`config.mk`:
```
export PLATFORM = ihp-sg13g2
export DESIGN_NAME = bullet_dispatcher
export DESIGN_NICKNAME = d
export VERILOG_FILES = /design/src/rtl/asteroids_pkg.sv /design/src/rtl/bullet_dispatcher_slot_picker.sv /design/src/rtl/bullet_dispatcher.sv
export SDC_FILE = /design/constraint.sdc
export NUM_CORES = 1
export LEC_CHECK = 0
export ABC_CLOCK_PERIOD_IN_PS = 1700
export BUFFER_PORTS_ARGS = -buffer_cell sg13g2_buf_2
export CAP_MARGIN = 10
export CORE_MARGIN = 25
export CORE_UTILIZATION = 56
export CTS_CLUSTER_SIZE = 5
export DETAILED_ROUTE_END_ITERATION = 10
export PLACE_DENSITY = 0.92
export SLEW_MARGIN = 20
export SYNTH_ARGS = -nofsm -noshare
export SYNTH_HDL_FRONTEND = slang
export SYNTH_SLANG_ARGS = --single-unit
```
`constraint.sdc`:
```
create_clock -name clk_60hz -period 1.7 [get_ports clk_60hz]
set_input_delay 0.17 -clock clk_60hz [delete_from_list [all_inputs] [get_ports clk_60hz]]
set_output_delay 0.17 -clock clk_60hz [all_outputs]
set_load 0.01 [all_outputs]
```
`src/rtl/asteroids_pkg.sv`:
```
// Shared definitions for the bullet dispatcher: FSM state encoding, counter widths and
// the slot-index width helper.
package asteroids_pkg;

  typedef enum logic [1:0] {
    IDLE     = 2'd0,
    ISSUE    = 2'd1,
    COOLDOWN = 2'd2
  } state_t;

  localparam int SHOTS_W = 16;
  localparam int DROPS_W = 8;
  localparam int CD_W    = 8;
  localparam int TMO_W   = 3;

  // Index width for a pool of n slots; a single slot still needs one bit.
  function automatic int slot_w(input int n);
    return (n <= 1) ? 1 : $clog2(n);
  endfunction

endpackage

```
`src/rtl/bullet_dispatcher_slot_picker.sv`:
```
// Combinational priority encoder: lowest index whose in_use bit is clear.
module slot_picker #(
  parameter int unsigned N  = 4,
  parameter int unsigned SW = 2
) (
  input  logic [N-1:0]  in_use,
  output logic [SW-1:0] slot,
  output logic          found
);

  always_comb begin
    slot  = '0;
    found = 1'b0;
    for (int unsigned i = 0; i < N; i++) begin
      if (!in_use[i] && !found) begin
        slot  = SW'(i);
        found = 1'b1;
      end
    end
  end

endmodule

```
`src/rtl/bullet_dispatcher.sv`:
```
// Fire button -> one-hot bullet start pulse with cooldown, inUse confirmation and stats.
// Optional AUTO_FIRE_EN: fire request follows the button level instead of its rising edge.
module bullet_dispatcher
  import asteroids_pkg::*;
#(
  parameter int NUM_BULLETS     = 4,
  parameter int COOLDOWN_FRAMES = 10,
  parameter int ACK_TIMEOUT     = 3
) (
  input  logic                   clk_60hz,
  input  logic                   reset,
  input  logic                   fire_btn,
  input  logic                   dir_up,
  input  logic [NUM_BULLETS-1:0] inUse,
  output logic [NUM_BULLETS-1:0] start_bullet,
  output logic                   direction,
  output logic                   busy,
  output logic [SHOTS_W-1:0]     shots_fired,
  output logic [DROPS_W-1:0]     shots_dropped,
  output logic                   ack_error
);

  localparam int SW = slot_w(NUM_BULLETS);
  localparam logic [CD_W-1:0]  CD_INIT  = (COOLDOWN_FRAMES == 0) ? '0 : CD_W'(COOLDOWN_FRAMES - 1);
  localparam logic [TMO_W-1:0] TMO_LAST = TMO_W'(ACK_TIMEOUT - 1);

  state_t                   state_q, state_d;
  logic [SW-1:0]            slot_q, slot_d;
  logic [TMO_W-1:0]         tmo_q, tmo_d;
  logic [CD_W-1:0]          cd_q, cd_d;
  logic                     fire_prev;
  logic [NUM_BULLETS-1:0]   start_d;
  logic                     dir_d;
  logic [SHOTS_W-1:0]       fired_d;
  logic [DROPS_W-1:0]       dropped_d;
  logic                     err_d;
  logic [SW-1:0]            pick_slot;
  logic                     pick_found;
  logic                     fire_req;
  logic                     exit_issue;

  slot_picker #(
    .N  (NUM_BULLETS),
    .SW (SW)
  ) u_picker (
    .in_use (inUse),
    .slot   (pick_slot),
    .found  (pick_found)
  );

`ifdef AUTO_FIRE_EN
  assign fire_req = fire_btn;
`else
  assign fire_req = fire_btn & ~fire_prev;
`endif

  assign busy = (state_q != IDLE);

  always_ff @(posedge clk_60hz or posedge reset) begin
    if (reset) begin
      state_q       <= IDLE;
      slot_q        <= '0;
      tmo_q         <= '0;
      cd_q          <= '0;
      fire_prev     <= 1'b1;
      start_bullet  <= '0;
      direction     <= 1'b0;
      shots_fired   <= '0;
      shots_dropped <= '0;
      ack_error     <= 1'b0;
    end else begin
      state_q       <= state_d;
      slot_q        <= slot_d;
      tmo_q         <= tmo_d;
      cd_q          <= cd_d;
      fire_prev     <= fire_btn;
      start_bullet  <= start_d;
      direction     <= dir_d;
      shots_fired   <= fired_d;
      shots_dropped <= dropped_d;
      ack_error     <= err_d;
    end
  end

  always_comb begin
    state_d    = state_q;
    slot_d     = slot_q;
    tmo_d      = tmo_q;
    cd_d       = cd_q;
    start_d    = start_bullet;
    dir_d      = direction;
    fired_d    = shots_fired;
    dropped_d  = shots_dropped;
    err_d      = ack_error;
    exit_issue = 1'b0;

    case (state_q)
      IDLE: begin
        if (fire_req) begin
          if (pick_found) begin
            start_d = NUM_BULLETS'(1) << pick_slot;
            dir_d   = dir_up;
            slot_d  = pick_slot;
            tmo_d   = '0;
            state_d = ISSUE;
          end else if (shots_dropped != '1) begin
            dropped_d = shots_dropped + 1'b1;
          end
        end
      end
      ISSUE: begin
        // Acknowledge wins over a timeout landing in the same frame.
        if (inUse[slot_q]) begin
          start_d    = '0;
          fired_d    = shots_fired + 1'b1;
          exit_issue = 1'b1;
        end else if (tmo_q == TMO_LAST) begin
          start_d    = '0;
          err_d      = 1'b1;
          exit_issue = 1'b1;
        end else begin
          tmo_d = tmo_q + 1'b1;
        end
        if (exit_issue) begin
          state_d = (COOLDOWN_FRAMES == 0) ? IDLE : COOLDOWN;
          cd_d    = CD_INIT;
        end
      end
      COOLDOWN: begin
        if (cd_q == '0) state_d = IDLE;
        else            cd_d    = cd_q - 1'b1;
      end
      default: state_d = IDLE;
    endcase
  end

endmodule

```
* After elaboration in Yosys (flattened, before gate mapping) *
Index checks and enable logic that the tools add are counted.

cells by class
  bitwise gates (word level) = 4
  magnitude comparators = 1
  $mul = 0
  divide/modulo/power cells = 0
  reductions and logical operators = 21
  shift-type cells = 1
  $add $sub $neg = 4
  eq/ne operators = 12
  muxes and demuxes = 30

operator list
  operator               count
  $add 16x1->16 const B  1
  $mux 4                 4
  $mux 8                 2
  $pmux 8 s2             1
  $ne 2x2->1 const B     7
  $mux 2                 6
  $mux 3                 4
  $reduce_and 4->1       3
  $mux 1                 9
  $reduce_and 3->1       3
  $add 8x1->8 const B    1
  $logic_not 8->1        1
  $ne 8x8->1 const B     1
  $pmux 4 s2             1
  $sub 8x1->8 const B    1
  $pmux 2 s3             1
  $pmux 3 s2             1
  $reduce_bool 2->1      3
  $logic_not 1->1        5
  $reduce_and 5->1       1
  $shl 1x2->4 const A    1
  $add 3x1->3 const B    1
  $eq 3x2->1 const B     1
  $logic_and 1x1->1      3
  other kinds (9)        11

word-level totals
  register bits = 46
  memories kept = 0
  output and inout port bits = 31
  memory bits (writable) = 0
  latch bits = 0
  memory bits (read-only) = 0

* Logic depth before layout (Yosys ltp) *
Gate-level depths: netlist of the first run.

  word-level depth = 13
  depth in mapped cells = 6
  gate-level depth less buffers = 5

* Modules after synthesis *
Synthesis of the first run repeated with hierarchy kept, for this count alone.

unflattened totals
  cells, all modules = 201
  area, all modules = 3,884.6 µm²

by module, submodules not included
  module             cells each  sequential area each (µm²)  area an instance (µm²)  instances
  bullet_dispatcher  195         2,253.5                     3,828.3                 1
  slot_picker        6           0.0                         56.2                    1

* Worst setup path after synthesis of the first run *
No wires, ideal clock.

  path kind = input to register
  start = input port inUse[3]
  end = register shots_dropped[6]
  data arrival time = 1.102 ns
  data required time = 1.578 ns
  slack = 0.476 ns
  path buffers = 0
  cell stages on the path = 5
  path through = nand4_1 nor4_2 and3_2 and2_1 mux2_1

on the way
  cells in the longest elaborated chain, start to end = 5

ends and longest elaborated chain
  element                            RTL line                             text
  start: declaration                 bullet_dispatcher.sv:14              input logic [NUM_BULLETS-1:0] inUse,
  $logic_not 1->1                    bullet_dispatcher_slot_picker.sv:15  if (!in_use[i] && !found) begin
  $logic_and 1x1->1                  bullet_dispatcher_slot_picker.sv:15
  $mux 1                             bullet_dispatcher_slot_picker.sv:15
  $not 1->1 (no source line)         --
  $reduce_and 4->1 (no source line)  --
  end signal: assignment             bullet_dispatcher.sv:80              shots_dropped <= dropped_d;
  end: declaration                   bullet_dispatcher.sv:19              output logic [DROPS_W-1:0] shots_dropped,

No other way between the ends.
A chain may end at the register's enable or synchronous reset.

* Final worst setup path of the first run *
  start = register state_q[0]
  end = register shots_fired[6]

on the way
  cells in the longest elaborated chain, start to end = 2

ends and longest elaborated chain
  element                            RTL line                 text
  start: declaration                 bullet_dispatcher.sv:27  state_t state_q, state_d;
  start signal: assignment           bullet_dispatcher.sv:72  state_q <= state_d;
  $eq 2x1->1                         bullet_dispatcher.sv:97  case (state_q)
  $reduce_and 2->1 (no source line)  --
  end signal: assignment             bullet_dispatcher.sv:79  shots_fired <= fired_d;
  end: declaration                   bullet_dispatcher.sv:18  output logic [SHOTS_W-1:0] shots_fired,

No other way between the ends.

==> qor.txt, run 1 <==
Status: finished clean
Initial antenna violation count: 0
Vias per cell: 5.94
Number of well taps: 0
HPWL Detailed: 5.06 mm
N_diodes: 0
Final Hold Vio Count: 0
CP Launch Type: flip-flop
Worst-Skew Late Latency: 0.22 ns
Number of global-route vias before repair: 1654
Die area: 0.0179 mm^2
Max-cap violations: 0
Seq cells post-synth: 46
Clk_skew: 0.00455 ns
Critical Path Max Stage Delay: 0.31 ns
Sink Count: 46
RSZ-0062 raised after global routing: false
Post-cts sizing count: 0
Routed vias: 1599
Worst path cell trace: nor2b_1, nand3b_1, a21oi_1, buf_1, nand3_1, xnor2_1
Num CTS Buffers: 9
Yosys cell types: 28
1st-iter DRT viols: 98
Max-fanout violation count: 0
Synth Net Count: 220
Hold Crit Class: in2reg
Largest cells by area after synthesis: dfrbpq_1, xnor2_1, a21oi_1, nand3_1, nand2_1
Global placer's final weighted congestion: 0.475
Drt total wl: 6.29 mm
Worst vdd ir: 2.96 mV
Post-CTS setup buffer count: 0
Synth area leader: dfrbpq_1
# rows: 21
Count leader, synth: dfrbpq_1
Synthesized area per cell: 18.6 um^2
Post-synthesis sequential area ratio: 57.2%
Die H: 134 um
Worst slew pin tran: 0.316 ns
Gr usage total: 5.09%
Critical Path Fanout Max: 8
Hold-fix buffers, CTS: 0
Setup CP Type: reg2reg
Fin cells: 269
Placed Cells: 258
Clk pin slew, worst setup/hold paths: 0.04 ns
Yosys warnings: 1
Top-area cell type share of the netlist area: 57.2%
Pwr dens: 424 mW/mm^2
Post-route setup TNS: 0 ns
Largest net degree at the start of global routing: 9
Die Wd: 134 um
Initial Util: 59.8%
Core area: 0.00659 mm^2
Wire per inst: 23.4 um
Fillers: 301
Share of post-route cells with drive strength above 1: 18.6%
P&R area growth vs syn: 13.8%
CTS tree: done
Global-route wire length before repair: 10.2 mm
Port Buf Inserts: 38
Power Total: 1.90 mW
Final #Nets: 277
Synth top cells by count: dfrbpq_1, inv_1, xnor2_1
Slew Limit Fails: 0
Final setup vio count: 0
F_max: 693 MHz
P_leak: 159 nW
Arr. time, crit path: 1.54 ns
Root Driver: buf_4
DRC: 0
Element type at the critical path end: flip-flop
Slew headroom: 87.4%
Drt pass-1 iters: 4
Critical Path RT: 1.80 ns
Slowest stage cell, crit path: a21oi_1
Detail Route Antenna Nets: 0
Primary FF master, synth: dfrbpq_1
Max clock buf depth: 2
Htree depth: 3
Total grt overflow: 0
Final worst path period need: 1.44 ns
Cell area after synthesis: 0.00394 mm^2
Count of boundary I/O pins: 39
Tcrit/Tclk final: 84.9%
Post-Synthesis Cells: 212
power breakdown:
group          switching [mW]  internal (mW)
clock network           0.219          0.198
logic                  0.0236         0.0116
registers            0.000159           1.45
flip-flops by register name (all words and copies together) (netlist names):
| register | cells |
|---|---|
| state_q | 2 |
| start_bullet | 4 |
| ack_error | 1 |
| direction | 1 |
| cd_q | 8 |
| tmo_q | 3 |
| shots_dropped | 8 |
| fire_prev | 1 |
| slot_q | 2 |
| shots_fired | 16 |
final timing paths:
check / slack (ns) / cells after the start / from / endpoint
setup / recovery: 0.26 / 6 / state_q[0]$_DFFE_PP0P_ / shots_fired[6]$_DFFE_PP0P_
hold / removal: 0.07 / 2 / fire_btn / fire_prev$_DFF_PP1_
setup reg to reg: 0.26 / 6 / state_q[0]$_DFFE_PP0P_ / shots_fired[6]$_DFFE_PP0P_
hold reg to reg: 0.29 / 1 / shots_fired[15]$_DFFE_PP0P_ / shots_fired[15]$_DFFE_PP0P_
max in group asynchronous: 0.98 / 4 / reset / cd_q[3]$_DFFE_PP0P_
min in group asynchronous: 0.25 / 2 / reset / tmo_q[0]$_DFFE_PP0P_
layout by cell type, fill, tap and decap left out, drive strengths merged:
cell type   n
a21o        8
a21oi      14
a221oi      1
a22oi       4
and2        7
and3        5
and4        3
buf        58
dfrbpq     46
inv        19
mux2        5
mux4        1
nand2      15
nand2b     11
nand3      14
nand3b      3
nand4       5
nor2        8
nor2b       5
nor3        7
nor4        2
o21ai       8
or2         1
xnor2      16
xor2        3
critical path, delay by kind of cell, from the launching register on:
| kind | cells | cell delay (ns) |
|---|---|---|
| AOI/OAI and AO/OA | 1 | 0.31 |
| DFF | 1 | 0.22 |
| xor gates and xnor gates | 1 | 0.11 |
| buffers and inverters | 1 | 0.20 |
| and+or+nand+nor | 3 | 0.49 |
through the flow:
stage / hold WS [ns] / setup slack, ns / area [um^2] / utilization [%]
6_report: 0.0650 / 0.257 / 4490 / 68.0
4_1_cts: 0.0589 / 0.261 / 4490 / 68.0
3_5_place_dp: 0.272 / 0.283 / 4340 / 65.9
5_1_grt: 0.0533 / 0.114 / 4490 / 68.0
2_1_floorplan: 0.221 / 0.476 / 3940 / -
3_3_place_gp: 0.270 / 0.356 / 4340 / 65.9
routing by layer:
| metal | part of all wire (%) | global-route usage, % | vias to the layer above | wire length, um |
|---|---|---|---|---|
| Metal1 | - | - | 879 | - |
| Metal2 | 57 | 13.4 | 694 | 3610 |
| Metal3 | 41 | 7.61 | 24 | 2570 |
| Metal4 | 1.8 | 0 | 2 | 116 |
| Metal5 | 0.032 | 0 | - | 2 |
cell type report:
| type | count | area (um^2) | area share (%) |
|---|---|---|---|
| clock buffer | 9 | 131 | 2.91 |
| clock inverter | 2 | 10.9 | 0.243 |
| sequential | 46 | 2250 | 50.2 |
| multi-input combinational | 146 | 1570 | 35.0 |
| timing repair buffer | 49 | 426 | 9.51 |
| inverter | 17 | 92.5 | 2.06 |
cell families after synthesis:
family / count (synthesis) / share of synthesized area [%]
AOI/OAI and AO/OA: 35 / 9.11
buffers and inverters: 20 / 2.95
and+or+nand+nor: 86 / 20.5
xor gates and xnor gates: 19 / 7.00
muxes: 6 / 3.27
DFF: 46 / 57.2
Note: power is estimated with default switching activity, not from simulation.
==> run 2: changes to the inputs <==
--- a/config.mk
+++ b/config.mk
@@ -5,14 +5,15 @@
 export SDC_FILE = /design/constraint.sdc
 export NUM_CORES = 1
 export LEC_CHECK = 0
-export ABC_CLOCK_PERIOD_IN_PS = 1700
+export ABC_AREA = 1
+export ABC_CLOCK_PERIOD_IN_PS = 1200
 export BUFFER_PORTS_ARGS = -buffer_cell sg13g2_buf_2
 export CAP_MARGIN = 10
 export CORE_MARGIN = 25
-export CORE_UTILIZATION = 56
+export CORE_UTILIZATION = 50
 export CTS_CLUSTER_SIZE = 5
 export DETAILED_ROUTE_END_ITERATION = 10
-export PLACE_DENSITY = 0.92
+export PLACE_DENSITY = 0.87
 export SLEW_MARGIN = 20
 export SYNTH_ARGS = -nofsm -noshare
 export SYNTH_HDL_FRONTEND = slang
==> constraint.sdc (replaced) <==
create_clock -name clk_60hz -period 1.2 [get_ports clk_60hz]
set_input_delay 0.12 -clock clk_60hz [delete_from_list [all_inputs] [get_ports clk_60hz]]
set_output_delay 0.12 -clock clk_60hz [all_outputs]
set_load 0.01 [all_outputs]
==> run 2 against run 1 <==
The run now ends with setup timing unresolved. Routed wire length up 14%. Cell area up 10%. Final cell count up 25%. Non-clock buffer count up 45. Critical path depth up 3. Fmax up 20%. Setup slack worse by 0.26 ns. Critical path type unchanged. Largest power group unchanged. Sequential share of layout area down 4.5 points. Register-to-register slack worse by 0.26 ns. Core utilization down 0.21 points. Clock power up 44%.
==> qor.txt, run 2 <==
Global placer's final weighted congestion: 0.506 (was 0.475)
P&R area growth vs syn: 27.0% (was 13.8%)
Total grt overflow: 0 (unchanged)
Most frequent cells in the layout: buf_1, buf_2, inv_1 (was dfrbpq_1, buf_2, inv_1)
Worst path cell trace: nand3_1, nor2b_2, nand2_2, nor2_2, nand2_2, o21ai_1, buf_2, buf_1, xnor2_1 (was nor2b_1, nand3b_1, a21oi_1, buf_1, nand3_1, xnor2_1)
N_diodes: 0 (unchanged)
Wire per inst: 21.3 um (was 23.4 um)
Metal4 Routed Length: 202 um (was 116 um)
Worst slew pin tran: 0.208 ns (was 0.316 ns)
Worst-Skew Late Latency: 0.23 ns (was 0.22 ns)
Top reg by flops: shots_fired (unchanged)
Hold Crit Class: in2reg (unchanged)
Fin cells: 337 (was 269)
Final worst path period need: 1.20 ns (was 1.44 ns)
Final #Nets: 345 (was 277)
Worst Setup Slack, final: -0.00268 ns (was 0.257 ns)
Htree depth: 3 (unchanged)
Post-route setup TNS: -0.00268 ns (was 0 ns)
Worst vdd ir: 3.83 mV (was 2.96 mV)
Synth area leader: dfrbpq_1 (unchanged)
Tcrit/Tclk final: 100% (was 84.9%)
Initial antenna violation count: 0 (unchanged)
Die H: 138 um (was 134 um)
Number of well taps: 0 (unchanged)
# rows: 22 (was 21)
Final setup vio count: 1 (was 0)
DRC: 0 (unchanged)
Largest net degree at the start of global routing: 9 (unchanged)
Synth top cells by count: dfrbpq_1, inv_1, nand2_1 (was dfrbpq_1, inv_1, xnor2_1)
Sink Count: 46 (unchanged)
Slowest stage cell, crit path: dfrbpq_1 (was a21oi_1)
Clk pin slew, worst setup/hold paths: 0.04 ns (about the same)
Global-route wire length before repair: 10.5 mm (was 10.2 mm)
Commonest non-fill, non-tap cell in the layout: buf_1 (was dfrbpq_1)
Max-fanout violation count: 0 (unchanged)
RSZ-0062 raised after global routing: true (was false)
Primary FF master, synth: dfrbpq_1 (unchanged)
Yosys cell types: 23 (was 28)
Slew headroom: 91.7% (was 87.4%)
Arr. time, crit path: 1.31 ns (was 1.54 ns)
Cell area after synthesis: 0.00390 mm^2 (was 0.00394 mm^2)
Core area: 0.00730 mm^2 (was 0.00659 mm^2)
Largest cells by area after synthesis: dfrbpq_1, inv_1, nand2_1, o21ai_1, xnor2_1 (was dfrbpq_1, xnor2_1, a21oi_1, nand3_1, nand2_1)
Number of global-route vias before repair: 1755 (was 1654)
Post-Synthesis Cells: 233 (was 212)
Critical Path Max Stage Delay: 0.20 ns (was 0.31 ns)
CTS tree: done (unchanged)
Pwr dens: 531 mW/mm^2 (was 424 mW/mm^2)
Post-synthesis sequential area ratio: 57.8% (was 57.2%)
Die Wd: 138 um (was 134 um)
Crit path top cell by count: nand2_2
Placed Cells: 305 (was 258)
Detail Route Antenna Nets: 0 (unchanged)
Vias per cell: 5.36 (was 5.94)
Num CTS Buffers: 9 (unchanged)
Setup CP Type: reg2reg (unchanged)
Biggest regs: shots_fired (16), cd_q (8), shots_dropped (8) (unchanged)
Status: finished with violations (was finished clean)
P_leak: 181 nW (was 159 nW)
Drt pass-1 iters: 4 (unchanged)
Max-cap violations: 0 (unchanged)
Failing checks: setup timing
Die area: 0.0191 mm^2 (was 0.0179 mm^2)
Root Driver: buf_4 (unchanged)
Max clock buf depth: 2 (unchanged)
Critical Path Fanout Max: 3 (was 8)
Synthesized area per cell: 16.7 um^2 (was 18.6 um^2)
1st-iter DRT viols: 120 (was 98)
F_max: 831 MHz (was 693 MHz)
Gr usage total: 4.85% (was 5.09%)
Slew Limit Fails: 0 (unchanged)
Port Buf Inserts: 38 (unchanged)
Critical Path RT: 1.31 ns (was 1.80 ns)
Top Metal Used: Metal4 (was Metal5)
CP Launch Type: flip-flop (unchanged)
Final Hold Vio Count: 0 (unchanged)
Largest register FFs: 16 (unchanged)
DRT Metal2 WL: 3.99 mm (was 3.61 mm)
Drt total wl: 7.17 mm (was 6.29 mm)
Yosys warnings: 1 (unchanged)
Seq cells post-synth: 46 (unchanged)
Hold WS: 0.0813 ns (was 0.0650 ns)
Initial Util: 53.4% (was 59.8%)
Count of boundary I/O pins: 39 (unchanged)
Routed vias: 1807 (was 1599)
Top-area cell type share of the netlist area: 57.8% (was 57.2%)
HPWL Detailed: 5.26 mm (was 5.06 mm)
Place WS: -0.0505 ns (was 0.283 ns)
Synth Net Count: 241 (was 220)
Count leader, synth: dfrbpq_1 (unchanged)
Element type at the critical path end: flip-flop (unchanged)
Metal3 Wirelength: 2.97 mm (was 2.57 mm)
Share of post-route cells with drive strength above 1: 29.7% (was 18.6%)
Clk_skew: 0.00716 ns (was 0.00455 ns)
==> run 2: cells by family after synthesis <==
group           after synthesis  synth area share, %
buf+inv                      45                 6.79
compound gates               38                 9.11
mux                           3                 1.40
simple gates                 84                 18.6
xor+xnor                     17                 6.33
flops                        46                 57.8
==> run 2: metrics by stage <==
step,util [%],power [mW],area (um^2)
after floorplan,-,2.02,3900
after global placement,62.0,2.05,4530
after detailed placement,62.0,2.05,4530
after CTS,65.1,2.64,4760
after global routing,67.8,2.71,4960
final,67.8,2.63,4960
==> run 2: path summary, 6_finish.rpt <==
kind,start,end,depth (start not counted),slack [ns]
max,shots_dropped[1]$_DFFE_PP0P_,shots_dropped[0]$_DFFE_PP0P_,9,-0.003
min,dir_up,direction$_DFFE_PP0P_,2,0.08
max reg2reg,shots_dropped[1]$_DFFE_PP0P_,shots_dropped[0]$_DFFE_PP0P_,9,-0.003
min reg2reg,cd_q[7]$_DFFE_PP0P_,cd_q[7]$_DFFE_PP0P_,2,0.27
max in group asynchronous,reset,shots_dropped[0]$_DFFE_PP0P_,4,0.67
min in group asynchronous,reset,shots_fired[10]$_DFFE_PP0P_,2,0.24
==> run 2: worst max-delay path, delay by kind of cell (launching register included) <==
family          cells  cell delay (ns)
simple gates        5             0.41
xor+xnor            1             0.08
compound gates      1             0.18
flops               1             0.20
buf+inv             2             0.22
==> run 2: metal layers <==
layer,track usage (%),vias up
Metal3,7.72,38
Metal4,0,0
Metal2,12.2,782
Metal5,0,-
Metal1,-,987
==> run 2: layout make-up <==
cell class,instances,area (um^2)
Timing Repair Buffer,94,818
Clock inverter,2,10.9
Clock buffer,9,131
Fill cell,333,2350
Multi-Input combinational cell,142,1470
Inverter,44,259
Sequential cell,46,2260
==> run 2: power breakdown <==
| group | switching [mW] | internal [mW] | total (mW) |
|---|---|---|---|
| logic | 0.0324 | 0.0198 | 0.0523 |
| clock network | 0.319 | 0.280 | 0.599 |
| registers | 0.000206 | 1.98 | 1.98 |
| total | 0.352 | 2.28 | 2.63 |
==> run 2: repair_timing <==
action | CTS | global route
hold buffers | 1 | 0
setup buffers | 8 | 13
hold endpoints to repair | 1 | 0
pin swaps | 2 | 14
gates resized for setup | 2 | 31
setup endpoints to repair | 10 | 32
==> run 3: changes to the inputs <==
--- a/config.mk
+++ b/config.mk
@@ -5,7 +5,6 @@
 export SDC_FILE = /design/constraint.sdc
 export NUM_CORES = 1
 export LEC_CHECK = 0
-export ABC_AREA = 1
 export ABC_CLOCK_PERIOD_IN_PS = 1200
 export BUFFER_PORTS_ARGS = -buffer_cell sg13g2_buf_2
 export CAP_MARGIN = 10
==> run 3 against run 2 <==
The run now ends clean. Power increased by 3.0%. Global-route usage up 0.26 points. Combinational power up 10%. Fmax up 5.3%. Critical path depth fell by 2. Sequential cell count did not move. Hold slack got worse by 0.0060 ns. Clock skew shrank 0.0027 ns. Routed wire length down 4.2%. Setup slack better by 0.061 ns. Non-clock buffer count down 28. Critical path type is now in2reg.
==> qor.txt, run 3 (synthesis gave the netlist of run 1 again) <==
Status: finished clean (was finished with violations)
Gr usage total: 5.11% (was 4.85%)
Placed Cells: 271 (was 305)
Reg2reg start: slot_q[1]$_DFFE_PP0P_ (was shots_dropped[1]$_DFFE_PP0P_)
Most frequent cells in the layout: dfrbpq_1, buf_2, buf_1 (was buf_1, buf_2, inv_1)
Clk_skew: 0.00449 ns (was 0.00716 ns)
Final #Nets: 294 (was 345)
# rows: 23 (was 22)
Vias per cell: 6.05 (was 5.36)
Initial Util: 51.3% (was 53.4%)
Slowest stage cell, crit path: dlygate4sd3_1 (was dfrbpq_1)
Largest register FFs: 16 (unchanged)
Routed vias: 1729 (was 1807)
Num CTS Buffers: 9 (unchanged)
Critical Path RT: 1.31 ns (about the same)
Tcrit/Tclk final: 95.2% (was 100%)
Port Buf Inserts: 38 (unchanged)
Final setup vio count: 0 (was 1)
Worst vdd ir: 8.57 mV (was 3.83 mV)
Number of global-route vias before repair: 1792 (was 1755)
Number of well taps: 0 (unchanged)
Largest net degree at the start of global routing: 9 (unchanged)
Drt total wl: 6.87 mm (was 7.17 mm)
Setup CP Type: in2reg (was reg2reg)
Worst path cell trace: dlygate4sd3_1, buf_2, nand2_2, nor4_2, and3_2, and2_1, mux2_1 (was nand3_1, nor2b_2, nand2_2, nor2_2, nand2_2, o21ai_1, buf_2, buf_1, xnor2_1)
1st-iter DRT viols: 128 (was 120)
Final worst path period need: 1.14 ns (was 1.20 ns)
Worst Setup Slack, final: 0.0578 ns (was -0.00268 ns)
Hold Startpoint: inUse[2] (was dir_up)
Max clock buf depth: 2 (unchanged)
CP Launch Type: input pin (was flip-flop)
Die H: 139 um (was 138 um)
Max-cap violations: 0 (unchanged)
Biggest regs: shots_fired (16), cd_q (8), shots_dropped (8) (unchanged)
Worst-Skew Late Latency: 0.23 ns (about the same)
Drt pass-1 iters: 4 (unchanged)
P_leak: 216 nW (was 181 nW)
Fillers: 388 (was 333)
P&R area growth vs syn: 18.5% (was 27.0%)
Final Hold Vio Count: 0 (unchanged)
CTS tree: done (unchanged)
Htree depth: 3 (unchanged)
Fin cells: 286 (was 337)
Critical Path Fanout Max: 4 (was 3)
Wire per inst: 24.0 um (was 21.3 um)
Critical Path Max Stage Delay: 0.36 ns (was 0.20 ns)
Sink Count: 46 (unchanged)
Power Total: 2.71 mW (was 2.63 mW)
RSZ-0062 raised after global routing: false (was true)
Clk pin slew, worst setup/hold paths: 0.05 ns (was 0.04 ns)
Global placer's final weighted congestion: 0.480 (was 0.506)
F_max: 876 MHz (was 831 MHz)
Worst slew pin tran: 0.260 ns (was 0.208 ns)
DRC: 0 (unchanged)
Pwr dens: 580 mW/mm^2 (was 531 mW/mm^2)
Slew headroom: 89.6% (was 91.7%)
Element type at the critical path end: flip-flop (unchanged)
Arr. time, crit path: 1.26 ns (was 1.31 ns)
Initial antenna violation count: 0 (unchanged)
Place WS: -0.0448 ns (was -0.0505 ns)
Max-fanout violation count: 0 (unchanged)
Root Driver: buf_4 (unchanged)
Commonest non-fill, non-tap cell in the layout: dfrbpq_1 (was buf_1)
Total grt overflow: 0 (unchanged)
Die Wd: 139 um (was 138 um)
HPWL Detailed: 5.46 mm (was 5.26 mm)
Top reg by flops: shots_fired (unchanged)
Count of boundary I/O pins: 39 (unchanged)
Hold Crit Class: in2reg (unchanged)
Global-route wire length before repair: 11.1 mm (was 10.5 mm)
Share of post-route cells with drive strength above 1: 21.7% (was 29.7%)
Slew Limit Fails: 0 (unchanged)
Crit. Startpoint: fire_btn (was shots_dropped[1]$_DFFE_PP0P_)
Die area: 0.0193 mm^2 (was 0.0191 mm^2)
Core area: 0.00768 mm^2 (was 0.00730 mm^2)
Detail Route Antenna Nets: 0 (unchanged)
N_diodes: 0 (unchanged)
[run 3: changes by cell type in the layout (fill, tap and decap cells not counted), moves of 6 or more]
cell	before	now
buf_1	45	20
nor2_2	10	0
nand2b_1	0	11
nor2_1	14	8
o21ai_1	21	8
inv_1	41	19
dfrbpq_2	6	0
and2_1	0	7
a21o_1	2	8
dfrbpq_1	40	46
nand2_2	11	1
[run 3: final cells by class]
class / count / area [um^2] / area share [%]
flip-flops and latches: 46 / 2250 / 48.3
multi-input cells: 146 / 1590 / 34.1
repair buffers: 66 / 590 / 12.6
clock buffers: 9 / 131 / 2.80
inverters: 17 / 92.5 / 1.98
clock inverters: 2 / 10.9 / 0.233
[run 3: repair_timing]
action / 4_1_cts / 5_1_grt
resized for setup: 1 / 8
hold buffers: 1 / 0
pin swaps: 1 / 3
endpoints found under the setup margin: 7 / 20
endpoints found under the hold margin: 1 / 0
setup buffers: 1 / 2
[run 3: metrics by stage]
stage	hold WS [ns]	area [um^2]	TNS, ns	util (%)
after floorplan	0.171	3940	0	-
after global placement	0.238	4460	0	58.1
after detailed placement	0.240	4460	-0.0720	58.1
after CTS	0.0641	4630	0	60.3
after global routing	0.0630	4670	0	60.8
final	0.0753	4670	0	60.8
[run 3: layer usage]
metal,vias up,track usage (%),wire length [um]
Metal4,0,0.118,170
Metal2,787,14.0,3930
Metal5,-,0,0
Metal3,26,7.17,2760
Metal1,916,-,-
[run 3: path summary, 6_finish.rpt]
path,slack (ns),to,cells past startpoint
max,0.06,shots_dropped[6]$_DFFE_PP0P_,7
max reg2reg,0.07,cd_q[4]$_DFFE_PP0P_,6
max in group asynchronous,0.66,shots_dropped[1]$_DFFE_PP0P_,3
min,0.08,start_bullet[2]$_DFFE_PP0P_,2
min reg2reg,0.29,ack_error$_DFFE_PP0P_,1
min in group asynchronous,0.24,shots_dropped[5]$_DFFE_PP0P_,2
[run 3: worst max-delay path: cells and delay by family]
family / cells / cell delay (ns)
AND/OR/NAND/NOR: 4 / 0.54
buffers and inverters: 2 / 0.44
multiplexers: 1 / 0.16
[run 3: power breakdown]
part	total, mW	internal [mW]	switching [mW]
combinational	0.0576	0.0223	0.0353
clock	0.601	0.280	0.320
sequential	2.05	2.05	0.000378
